File: src/rtl/iod_dly_responder.sv
// iod_dly_responder
// Responder end of the IOD bit-alignment control interface for one lane.
// Owns the delay-tap register and applies LOAD/MOVE commands from the
// training controller. Reports sticky EARLY/LATE/OOR flags back to the
// trainer. After every tap change it holds off for a settle window so that
// edge detects taken from unstable data are never reported.

module iod_dly_responder #(
    parameter int TAP_CNT_WIDTH    = 8,
    parameter int TAP_MAX          = 255,
    parameter int SETTLE_CNT_WIDTH = 3
) (
    input  logic                     SCLK,
    input  logic                     RESET,
    input  logic                     BIT_ALGN_LOAD,
    input  logic                     BIT_ALGN_MOVE,
    input  logic                     BIT_ALGN_DIR,
    input  logic                     BIT_ALGN_CLR_FLGS,
    input  logic                     EARLY_DET,
    input  logic                     LATE_DET,
    output logic                     IOD_EARLY,
    output logic                     IOD_LATE,
    output logic                     IOD_OOR,
    output logic [TAP_CNT_WIDTH-1:0] DLY_TAP,
    output logic                     DLY_UPDATE,
    output logic                     BUSY
);

    typedef enum logic [1:0] {
        ST_IDLE   = 2'd0,
        ST_APPLY  = 2'd1,
        ST_SETTLE = 2'd2
    } state_t;

    localparam logic [TAP_CNT_WIDTH-1:0]    TAP_MAX_V   = TAP_CNT_WIDTH'(TAP_MAX);
    localparam logic [TAP_CNT_WIDTH-1:0]    TAP_ONE     = TAP_CNT_WIDTH'(1);
    localparam logic [SETTLE_CNT_WIDTH-1:0] SETTLE_ONE  = SETTLE_CNT_WIDTH'(1);
    localparam logic [SETTLE_CNT_WIDTH-1:0] SETTLE_LAST = '1;

    state_t                      state_q, state_d;
    logic [TAP_CNT_WIDTH-1:0]    tap_q, tap_d;
    logic [SETTLE_CNT_WIDTH-1:0] cnt_q, cnt_d;
    logic                        early_q, early_d;
    logic                        late_q, late_d;
    logic                        oor_q, oor_d;
    logic                        upd_q, upd_d;
    logic                        busy_q, busy_d;

    // Next-state logic: command decode in IDLE, settle timing, and sticky
    // flag handling. CLR_FLGS is applied last so it beats any flag set
    // in the same cycle, including an OOR raised by a simultaneous MOVE.
    always_comb begin
        state_d = state_q;
        tap_d   = tap_q;
        cnt_d   = cnt_q;
        early_d = early_q;
        late_d  = late_q;
        oor_d   = oor_q;

        case (state_q)
            ST_IDLE: begin
                early_d = early_q | EARLY_DET;
                late_d  = late_q | LATE_DET;
                if (BIT_ALGN_LOAD) begin
                    tap_d   = '0;
                    early_d = 1'b0;
                    late_d  = 1'b0;
                    oor_d   = 1'b0;
                    state_d = ST_APPLY;
                end else if (BIT_ALGN_MOVE) begin
                    if (BIT_ALGN_DIR) begin
                        if (tap_q >= TAP_MAX_V) begin
                            oor_d = 1'b1;
                        end else begin
                            tap_d   = tap_q + TAP_ONE;
                            state_d = ST_APPLY;
                        end
                    end else begin
                        if (tap_q == '0) begin
                            oor_d = 1'b1;
                        end else begin
                            tap_d   = tap_q - TAP_ONE;
                            state_d = ST_APPLY;
                        end
                    end
                end
            end
            ST_APPLY: begin
                cnt_d   = '0;
                state_d = ST_SETTLE;
            end
            ST_SETTLE: begin
                cnt_d = cnt_q + SETTLE_ONE;
                if (cnt_q == SETTLE_LAST) begin
                    state_d = ST_IDLE;
                end
            end
            default: begin
                state_d = ST_IDLE;
            end
        endcase

        if (BIT_ALGN_CLR_FLGS) begin
            early_d = 1'b0;
            late_d  = 1'b0;
            oor_d   = 1'b0;
        end

        upd_d  = (state_d == ST_APPLY);
        busy_d = (state_d != ST_IDLE);
    end

    // State, tap, counter and every output are held in flops; reset returns
    // the block to IDLE and abandons any settle in progress.
    always_ff @(posedge SCLK) begin
        if (RESET) begin
            state_q <= ST_IDLE;
            tap_q   <= '0;
            cnt_q   <= '0;
            early_q <= 1'b0;
            late_q  <= 1'b0;
            oor_q   <= 1'b0;
            upd_q   <= 1'b0;
            busy_q  <= 1'b0;
        end else begin
            state_q <= state_d;
            tap_q   <= tap_d;
            cnt_q   <= cnt_d;
            early_q <= early_d;
            late_q  <= late_d;
            oor_q   <= oor_d;
            upd_q   <= upd_d;
            busy_q  <= busy_d;
        end
    end

    assign IOD_EARLY  = early_q;
    assign IOD_LATE   = late_q;
    assign IOD_OOR    = oor_q;
    assign DLY_TAP    = tap_q;
    assign DLY_UPDATE = upd_q;
    assign BUSY       = busy_q;

endmodule

File: config.mk
export PLATFORM = asap7
export DESIGN_NAME = iod_dly_responder
export DESIGN_NICKNAME = d
export VERILOG_FILES = /design/src/rtl/iod_dly_responder.sv
export SDC_FILE = /design/constraint.sdc
export NUM_CORES = 1
export LEC_CHECK = 0
export BUFFER_PORTS_ARGS = -buffer_cell BUFx2_ASAP7_75t_R
export CAP_MARGIN = 20
export CORE_MARGIN = 0.75
export CORE_UTILIZATION = 59
export CORNER = TC
export CTS_CLUSTER_SIZE = 10
export DETAILED_ROUTE_END_ITERATION = 8
export HOLD_SLACK_MARGIN = 12.0
export PLACE_DENSITY = 0.94
export SYNTH_ARGS = -nofsm -noshare
export SYNTH_HDL_FRONTEND = slang
export SYNTH_SLANG_ARGS = --single-unit
File: constraint.sdc
# times in ps, capacitances in fF
create_clock -name SCLK -period 550 [get_ports SCLK]
set_input_delay 55 -clock SCLK [delete_from_list [all_inputs] [get_ports SCLK]]
set_output_delay 55 -clock SCLK [all_outputs]
set_load 5 [all_outputs]
==> Yosys cells after proc, flatten, opt, wreduce, memory -nomap -nowiden <==
Cells that the tools add are included.
{ "totals": {"reg_bits": 18, "out_inout_bits": 13, "in_bits": 8} }
{ "classes": {"n_addsub": 3, "order_cmp": 1, "n_bitwise": 2, "n_eq_ne": 7, "n_mux": 20, "n_reduce_logical": 9} }
{ "ops": {"columns": ["operator", "n"], "rows": [
  ["2-to-1 mux 8 bit", 5],
  ["2-to-1 mux 2 bit", 6],
  ["adder 8 x 1 -> 8 bit, second input constant", 1],
  ["greater-or-equal comparator 8 bit, second input constant", 1],
  ["zero test 8 bit", 1],
  ["AND reduction 4 bit", 2],
  ["subtractor 8 x 1 -> 8 bit, second input constant", 1],
  ["2-to-1 mux 1 bit", 7],
  ["inequality test 3 bit, second input constant", 2],
  ["one-hot mux 2 bit (3 select lines)", 1],
  ["one-hot mux 3 bit (2 select lines)", 1],
  ["nonzero test 2 bit", 3],
  ["== test 2 x 1 -> 1 bit, second input constant", 2],
  ["adder 3 x 1 -> 3 bit, second input constant", 1],
  ["== test 3 bit, second input constant", 1],
  ["inequality test 3 x 2 -> 1 bit, second input constant", 1],
  ["nonzero test 3 bit", 1],
  ["== test 2 bit, second input constant", 1],
  ["zero test 2 bit", 1],
  ["bitwise OR 1 bit", 2],
  ["OR reduction 2 bit", 1]
]} }

==> Logic depth before layout (Yosys ltp) <==
Gate-level depths: netlist (run 1).
{ "logic_depth": {"word_depth": 7, "depth_mapped": 8, "depth_no_buf": 6} }

==> Least setup slack after synthesis (run 1) <==
No wires, ideal clock.
{ "synth_timing": {"path_kind": "register -> register", "start": "register tap_q[4] (netlist: DLY_TAP[4])", "end": "register tap_q[1] (netlist: DLY_TAP[1])", "path_buffers": 2, "period_less_slack_ps": 277.5, "setup_time_ps": 18.0, "path_slack_ps": 272.5, "arrival_time_ps": 259.5, "stages_incl_launch_ff": 8, "path_cell_list": "DFFHQNx1 -> BUFx6f -> OR4x1 -> OR5x1 -> BUFx6f -> AO221x2 -> OAI22x1 -> AND2x2"} }
{ "synth_via": {"elab_chain_len": 3, "elab_cells_between_ends": 5} }
{ "synth_rtl": {"columns": ["element", "line_no", "source"], "rows": [
  ["start: declaration", "41", "logic [TAP_CNT_WIDTH-1:0] tap_q, tap_d;"],
  ["start signal: assignment", "127", "tap_q <= tap_d;"],
  ["greater-or-equal comparator 8 bit or zero test 8 bit (tied branches)", "72, 79", null],
  ["inequality test 3 bit (no source line)", null, null],
  ["AND reduction 4 bit (no source line) (*)", null, null]
]} }
Every way passes the cells marked *; elsewhere a longest branch is shown, timed or not.
A chain may end at the register's enable or synchronous reset.

==> Worst setup path after layout (run 1) <==
{ "layout_timing": {"start": "register tap_q[3] (netlist: DLY_TAP[3])", "end": "register tap_q[5] (netlist: DLY_TAP[5])"} }
{ "layout_via": {"elab_chain_len": 5, "elab_cells_between_ends": 12} }
{ "layout_rtl": {"columns": ["element", "line_no", "source"], "rows": [
  ["subtractor 8 x 1 -> 8 bit or adder 8 x 1 -> 8 bit (tied branches)", "82, 75", null],
  ["2-to-1 mux 8 bit (on tied branches)", "79, 72", null],
  ["2-to-1 mux 8 bit", "71", "if (BIT_ALGN_DIR) begin"],
  ["2-to-1 mux 8 bit", "70", "end else if (BIT_ALGN_MOVE) begin"],
  ["2-to-1 mux 8 bit", "64", "if (BIT_ALGN_LOAD) begin"]
]} }
Several ways; a longest one is shown, not always the timed one. The select of a mux whose other input is x is not followed.

==> flow_summary.ini, run 1 <==
[setup_path]
cp.required_ps = 596
critPathLaunch = DLY_TAP[3]
timing.rr.start = DLY_TAP[3]
arrival_ps = 392
worst-setup-path-type = register to register
worstReg2RegEnd = DLY_TAP[5]
startpoint_type = register
crit_end = DLY_TAP[5]
reg2reg_depth = 5
crit_fanout = 11
end_kind = register
r2r_slack_ps = 204

[synthesis]
synth_nets = 150
synthFlopType = DFFHQNx1
syn_avg_cell_area_um2 = 0.120
async_flop_share_pct = 0
yosys_warnings = 1
ys_ff_latch = 17
ys_seq_area_share_pct = 29.2
netlist_area_um2 = 17.0
netlist_instances = 141
ys_types = 33

[cts]
clk_transition_reported_paths_ps = 31
root_buffer = BUFx2
hold_buffers = 0
numCtsBuffers = 3
clockBufferDepth = 2
h-tree-depth = 1
postCtsSetupBuffers = 0
cts_tree = built
clk_latency_ps = 45
post_cts_resized = 0
clkSinkCount = 17

[flow_run]
drv_cap = 0

[grt]
first_global_vias = 1216
grt_pass1_wl_um = 493
grt_max_degree = 12
track_usage_pct = 7.74
overflow = 0

[sta]
hold_violations = 0
relSlewSlack_pct = 65.9
slew_violations = 0
fmax_mhz = 2890
hold-worst-slack_ps = 31.6
setup_viol = 0
tightest_slew_ps = 109
timing.setup.tns_ps = 0
rsz0062_at_grt = false
finalCriticalPeriod_ps = 346
layout_worst_path_cycle_share_pct = 62.9
skew_ps = 3.77

[detailed_routing]
drt-initial-drc-count = 34
detail-route-antenna-nets = 0
viasPerCell = 6.48
avgRoutedWirePerCell_um = 1.47
vias = 1258
drt_wl_total_um = 285
firstDrtPassIters = 3
drcViolationCount = 0

[placement]
io_buffers = 20
hpwl_um = 229
gp_congestion = 0.500
placed_cells = 190

[cells_and_area]
seqCellArea_um2 = 4.96
antennaDiodeCount = 0
post-route-util_pct = 69.0
multi_input_area_um2 = 9.94
area_growth_pct = 11.4
fill_cells = 149
instances_no_fill = 194
final_nets = 166
drive_gt1_share_pct = 37.2

[floorplan]
rows = 19
die-height_um = 6.86
ios = 21
die_w_um = 6.86
die_area_um2 = 47.1
floorplan.initialDensity_pct = 61.9
design.core.area_um2 = 27.4

[power_and_ir_drop]
p_total_mw = 0.0975
powerDensity_mw_per_mm2 = 5150
peakVddDrop_v = 0.00291
leakage_nw = 16.3

[hold_path]
worstHoldPathType = input pin to register
hp-start = RESET

[outcome]
status = finished clean
-- placed cells by master (no fill, tap or decap), types with 2 or more instances in the layout --
cell type and instances:
AND2x2 10, AND3x1 8, AND4x1 2, AND5x1 3, AO21x1 5, AO21x2 2
AO32x2 2, AOI21x1 4, BUFx2 23, DFFHQNx1 17, INVx1 22, NAND2x1 9
NAND3x1 5, NOR2x1 6, OA211x2 2, OA21x2 7, OAI22x1 2, OR2x2 2
OR3x1 4, OR4x1 5, XNOR2x2 5
-- metal layers --
| layer | track usage [%] | wire [µm] | vias up |
|---|---|---|---|
| M1 | - | - | 507 |
| M2 | 15.4 | 96 | 661 |
| M3 | 17.1 | 156 | 69 |
| M4 | 1.81 | 18 | 21 |
| M5 | 3.04 | 13 | 0 |
| M6 | 0 | 0 | 0 |
| M7 | 0 | 0 | - |
-- worst max-delay path, stage by stage (launching register included) --
cell      delay [ps]
DFFHQNx1          83
OR4x1             46
OR5x1             69
AOI22x1           67
NOR3x1            38
AO32x2            44
-- per-stage QoR --
stage	cell area, µm²	worst slack [ps]
2_1_floorplan	17.0	272
6_report	18.9	204
4_1_cts	18.9	207
5_1_grt	18.9	192
3_3_place_gp	18.5	216
3_5_place_dp	18.5	208
-- area by class of cell --
class	count	area share (%)
multi-input cells	92	52.6
inverters	23	5.40
flip-flops and latches	17	26.2
clock buffers	4	2.24
repair buffers	20	7.71
well taps	38	5.86
-- state kept, by name, indices dropped and copies added, names as in the netlist --
name / count
DLY_UPDATE: 1
cnt_q: 3
DLY_TAP: 8
BUSY: 1
IOD_OOR: 1
IOD_EARLY: 1
state_q: 1
IOD_LATE: 1
-- kinds of logic (layout without fill, tap and decap cells) --
kind of cell    count (synthesis)  in the layout  share of synthesized area [%]
compound gates                 28             28                           18.6
xor+xnor                        5              5                           4.73
buf+inv                        32             47                           12.2
fa+ha+maj                       1              1                           1.20
simple gates                   58             58                           34.1
flops                          17             17                           29.2
-- synthesized netlist by cell type (all sizes together) (3+ instances only) --
library cell,count,share of area [%]
OR4,5,3.0
XNOR2,5,4.7
AO21,7,3.8
NAND2,9,4.6
AND5,3,2.1
DFFHQN,17,29
BUF,9,6.2
OR3,5,2.7
AOI21,4,2.7
NAND3,5,4.7
AND3,8,4.1
AND2,10,5.2
AO32,3,2.2
NOR2,6,3.1
INV,23,6.0
OA21,7,4.2
-- power breakdown --
group          total, mW  internal (mW)  leakage [nW]  switching [mW]
sequential        0.0434         0.0399          3.76         0.00353
clock             0.0255         0.0132         0.512          0.0122
combinational     0.0286         0.0130          12.0          0.0156
-- how the worst min path moves through the flow --
stage	to	slack (ps)	depth (start not counted)
after CTS	DLY_TAP[2]	31	2
final	DLY_TAP[2]	32	2
after floorplan	IOD_EARLY	72	2
after global routing	DLY_TAP[2]	30	2
after detailed placement	IOD_LATE	68	2
after global placement	IOD_LATE	67	2
Note: power is estimated with default switching activity, not from simulation.
==> run 2, diff against run 1 <==
--- a/config.mk
+++ b/config.mk
@@ -8,12 +8,12 @@
 export BUFFER_PORTS_ARGS = -buffer_cell BUFx2_ASAP7_75t_R
 export CAP_MARGIN = 20
 export CORE_MARGIN = 0.75
-export CORE_UTILIZATION = 59
+export CORE_UTILIZATION = 51
 export CORNER = TC
 export CTS_CLUSTER_SIZE = 10
 export DETAILED_ROUTE_END_ITERATION = 8
 export HOLD_SLACK_MARGIN = 12.0
-export PLACE_DENSITY = 0.94
+export PLACE_DENSITY = 0.87
 export SYNTH_ARGS = -nofsm -noshare
 export SYNTH_HDL_FRONTEND = slang
 export SYNTH_SLANG_ARGS = --single-unit
==> constraint.sdc (replaced) <==
# times in ps, capacitances in fF
create_clock -name SCLK -period 315 [get_ports SCLK]
set_input_delay 31.5 -clock SCLK [delete_from_list [all_inputs] [get_ports SCLK]]
set_output_delay 31.5 -clock SCLK [all_outputs]
set_load 5 [all_outputs]
==> flow_summary.ini, run 2 (same netlist as run 1, synthesis figures left out) <==
[sta]
tightest_slew_ps = 82.4
setup_viol = 0
timing.setup.tns_ps = 0
skew_ps = 4.25
layout_worst_path_cycle_share_pct = 91.3
hold_violations = 0
finalCriticalPeriod_ps = 288
fmax_mhz = 3480
relSlewSlack_pct = 74.2
hold-worst-slack_ps = 19.0
rsz0062_at_grt = false
slew_violations = 0

[cells_and_area]
final_common_cell = BUFx2
layout_common_cells = BUFx2, INVx1, DFFHQNx1
area_growth_pct = 16.3
drive_gt1_share_pct = 41.0
instances_no_fill = 208
final_nets = 176
antennaDiodeCount = 0
largest_reg_flops = 8

[floorplan]
die_w_um = 7.27
die-height_um = 7.27
ios = 21
die_area_um2 = 52.8
floorplan.initialDensity_pct = 52.3
design.core.area_um2 = 32.5
rows = 21

[flow_run]
drv_cap = 0

[placement]
placed_cells = 202
io_buffers = 20
gp_congestion = 0.489
hpwl_um = 241

[grt]
track_usage_pct = 7.58
overflow = 0
grt_pass1_wl_um = 514
grt_max_degree = 11
first_global_vias = 1268

[hold_path]
worstHoldPathType = input pin to register

[cts]
root_buffer = BUFx2
clockBufferDepth = 2
h-tree-depth = 1
clk_latency_ps = 45
numCtsBuffers = 3
clk_transition_reported_paths_ps = 31
clkSinkCount = 17
cts_tree = built

[power_and_ir_drop]
leakage_nw = 17.6
powerDensity_mw_per_mm2 = 8220
peakVddDrop_v = 0.00525

[setup_path]
startpoint_type = register
cp.required_ps = 347
end_kind = register
arrival_ps = 319
worst-setup-path-type = register to register
crit_fanout = 10

[detailed_routing]
drcViolationCount = 0
vias = 1282
detail-route-antenna-nets = 0
drt-initial-drc-count = 36
viasPerCell = 6.16
avgRoutedWirePerCell_um = 1.43
drt_wl_total_um = 298
firstDrtPassIters = 3

[outcome]
status = finished clean
-- run 2: worst max-delay path, cell delays in order, from the launching register on --
cell	delay, ps
DFFHQNx1	81
BUFx3	34
OR5x1	60
AOI22x1	31
BUFx3	35
NAND3x1	15
AOI21x1	14
-- run 2: what timing repair did --
item / in CTS / in global routing
hold endpoints to repair: 3 / 3
hold buffers: 1 / 1
gates resized for setup: 0 / 0
setup buffers: 0 / 0
-- run 2: path summary, 6_finish.rpt --
kind,cells past startpoint,endpoint,slack [ps],from
setup / recovery,6,DLY_TAP[3],27,DLY_TAP[0]
hold / removal,3,IOD_LATE,19,LATE_DET
setup reg to reg,6,DLY_TAP[3],27,DLY_TAP[0]
hold reg to reg,2,IOD_OOR,67,IOD_OOR
-- run 2: cell type report --
| cell class | count | area, µm² |
|---|---|---|
| sequential | 17 | 4.96 |
| clock buffer | 4 | 0.292 |
| timing repair buffer | 30 | 2.30 |
| multi-input combinational | 92 | 9.94 |
| tap | 42 | 1.22 |
| fill | 175 | 12.7 |
| inverter | 23 | 1.02 |
-- run 2: power by group --
group / switching (mW) / internal (mW)
combinational: 0.0309 / 0.0257
clock: 0.0198 / 0.0130
sequential: 0.00326 / 0.0696
total: 0.0540 / 0.108
-- run 2: layer usage --
metal | up-vias | GRT usage [%] | routed length [µm]
M6 | 0 | 0 | 0
M5 | 0 | 1.91 | 12
M4 | 21 | 2.29 | 17
M7 | - | 0 | 0
M1 | 527 | - | -
M2 | 673 | 15.1 | 98
M3 | 61 | 17.4 | 170
-- run 2: metrics by stage --
stage / setup WS, ps / utilization, % / total power, mW / cell area (µm²)
after global placement: 34.4 / 59.5 / 0.131 / 19.3
after global routing: 17.5 / 60.8 / 0.168 / 19.7
after floorplan: 37.5 / - / 0.123 / 17.0
final: 27.5 / 60.8 / 0.162 / 19.7
after detailed placement: 31.2 / 59.5 / 0.132 / 19.3
after CTS: 29.2 / 60.6 / 0.162 / 19.7
==> run 3, diff against run 2 <==
--- a/config.mk
+++ b/config.mk
@@ -13,7 +13,7 @@
 export CTS_CLUSTER_SIZE = 10
 export DETAILED_ROUTE_END_ITERATION = 8
 export HOLD_SLACK_MARGIN = 12.0
-export PLACE_DENSITY = 0.87
+export PLACE_DENSITY = 0.85
 export SYNTH_ARGS = -nofsm -noshare
 export SYNTH_HDL_FRONTEND = slang
 export SYNTH_SLANG_ARGS = --single-unit
==> flow_summary.ini, run 3 (same netlist as run 1, synthesis figures left out) <==
[cts]
numCtsBuffers = 3
postCtsSetupBuffers = 0
clk_latency_ps = 46
cts_tree = built
root_buffer = BUFx2
clockBufferDepth = 2
clk_transition_reported_paths_ps = 32
h-tree-depth = 1
clkSinkCount = 17

[setup_path]
end_kind = register
arrival_ps = 349
critPathSlowestCell = DFFHQNx1
startpoint_type = register
cp.required_ps = 363
worst-setup-path-type = register to register
crit_family = flip-flops
critPathMaxStageDelay_ps = 91
path_buf_inv = 1
crit_fanout = 8
cp_cell_sequence = FAx1 -> INVx1 -> AND5x1 -> OR2x2 -> XNOR2x2 -> AO32x2

[power_and_ir_drop]
powerDensity_mw_per_mm2 = 8830
peakVddDrop_v = 0.00457
leakage_nw = 17.6

[sta]
timing.setup.tns_ps = 0
tightest_slew_ps = 84.7
fmax_mhz = 3320
finalCriticalPeriod_ps = 302
setup_ws_ps = 13.4
setup_viol = 0
relSlewSlack_pct = 73.5
skew_ps = 3.26
rsz0062_at_grt = false
hold-worst-slack_ps = 18.1
slew_violations = 0
layout_worst_path_cycle_share_pct = 95.8
hold_violations = 0

[cells_and_area]
largest_reg_flops = 8
final_nets = 175
drive_gt1_share_pct = 40.6
antennaDiodeCount = 0
final_common_cell = BUFx2
post-route-util_pct = 61.0
layout_common_cells = BUFx2, INVx1, DFFHQNx1
area_growth_pct = 16.6

[grt]
grt_max_degree = 11
first_global_vias = 1252
grt_pass1_wl_um = 521
overflow = 0
track_usage_pct = 8.01

[detailed_routing]
detail-route-antenna-nets = 0
drt_wl_total_um = 311
viasPerCell = 6.40
vias = 1325
firstDrtPassIters = 2
drt-initial-drc-count = 18
drcViolationCount = 0
avgRoutedWirePerCell_um = 1.50

[placement]
place_ws_ps = 21.0
hpwl_um = 243
io_buffers = 20
gp_congestion = 0.499

[floorplan]
design.core.area_um2 = 32.5
die-height_um = 7.27
die_area_um2 = 52.8
die_w_um = 7.27
floorplan.initialDensity_pct = 52.3
ios = 21
rows = 21

[flow_run]
drv_cap = 0

[hold_path]
worstHoldPathType = input pin to register

[outcome]
status = finished clean
==> run 3: tightest hold or removal path, stage by stage <==
cell and delay, ps:
BUFx2 15, AND3x1 15, OA21x2 22
==> run 3: per-layer routing <==
layer / track usage, % / routed length (µm)
M7: 0 / 0
M6: 0 / 0
M5: 3.82 / 16
M4: 1.72 / 24
M3: 17.8 / 167
M2: 15.7 / 103
==> run 3: timing repair <==
item,in CTS,in global routing
hold buffers,2,0
hold endpoints to repair,6,0
resized for setup,0,0
==> run 3: path summary, 6_finish.rpt <==
| check | startpoint | end | slack [ps] | depth (start not counted) |
|---|---|---|---|---|
| hold / removal | EARLY_DET | IOD_EARLY | 18 | 3 |
| setup reg to reg | DLY_TAP[0] | DLY_TAP[6] | 13 | 6 |
| setup / recovery | DLY_TAP[0] | DLY_TAP[6] | 13 | 6 |
| hold reg to reg | IOD_OOR | IOD_OOR | 67 | 2 |
==> run 3: power breakdown <==
part           switching, mW  internal [mW]  total (mW)
Sequential           0.00363         0.0696      0.0732
Clock                 0.0216         0.0231      0.0447
Combinational         0.0309         0.0258      0.0567
Total                 0.0562          0.118       0.175
==> run 3: area by class of cell <==
type	count	area, µm²
well taps	42	1.22
flip-flops and latches	17	4.96
clock buffers	4	0.423
fillers	173	12.7
multi-input cells	92	9.94
repair buffers	29	2.22
inverters	23	1.02
==> run 3: per-stage QoR <==
stage	cell area [µm²]	cells	power, mW
final	19.8	207	0.175
after global routing	19.8	207	0.181
after CTS	19.8	207	0.175
after detailed placement	19.2	201	0.132
after global placement	19.2	201	0.131
after floorplan	17.0	141	0.123
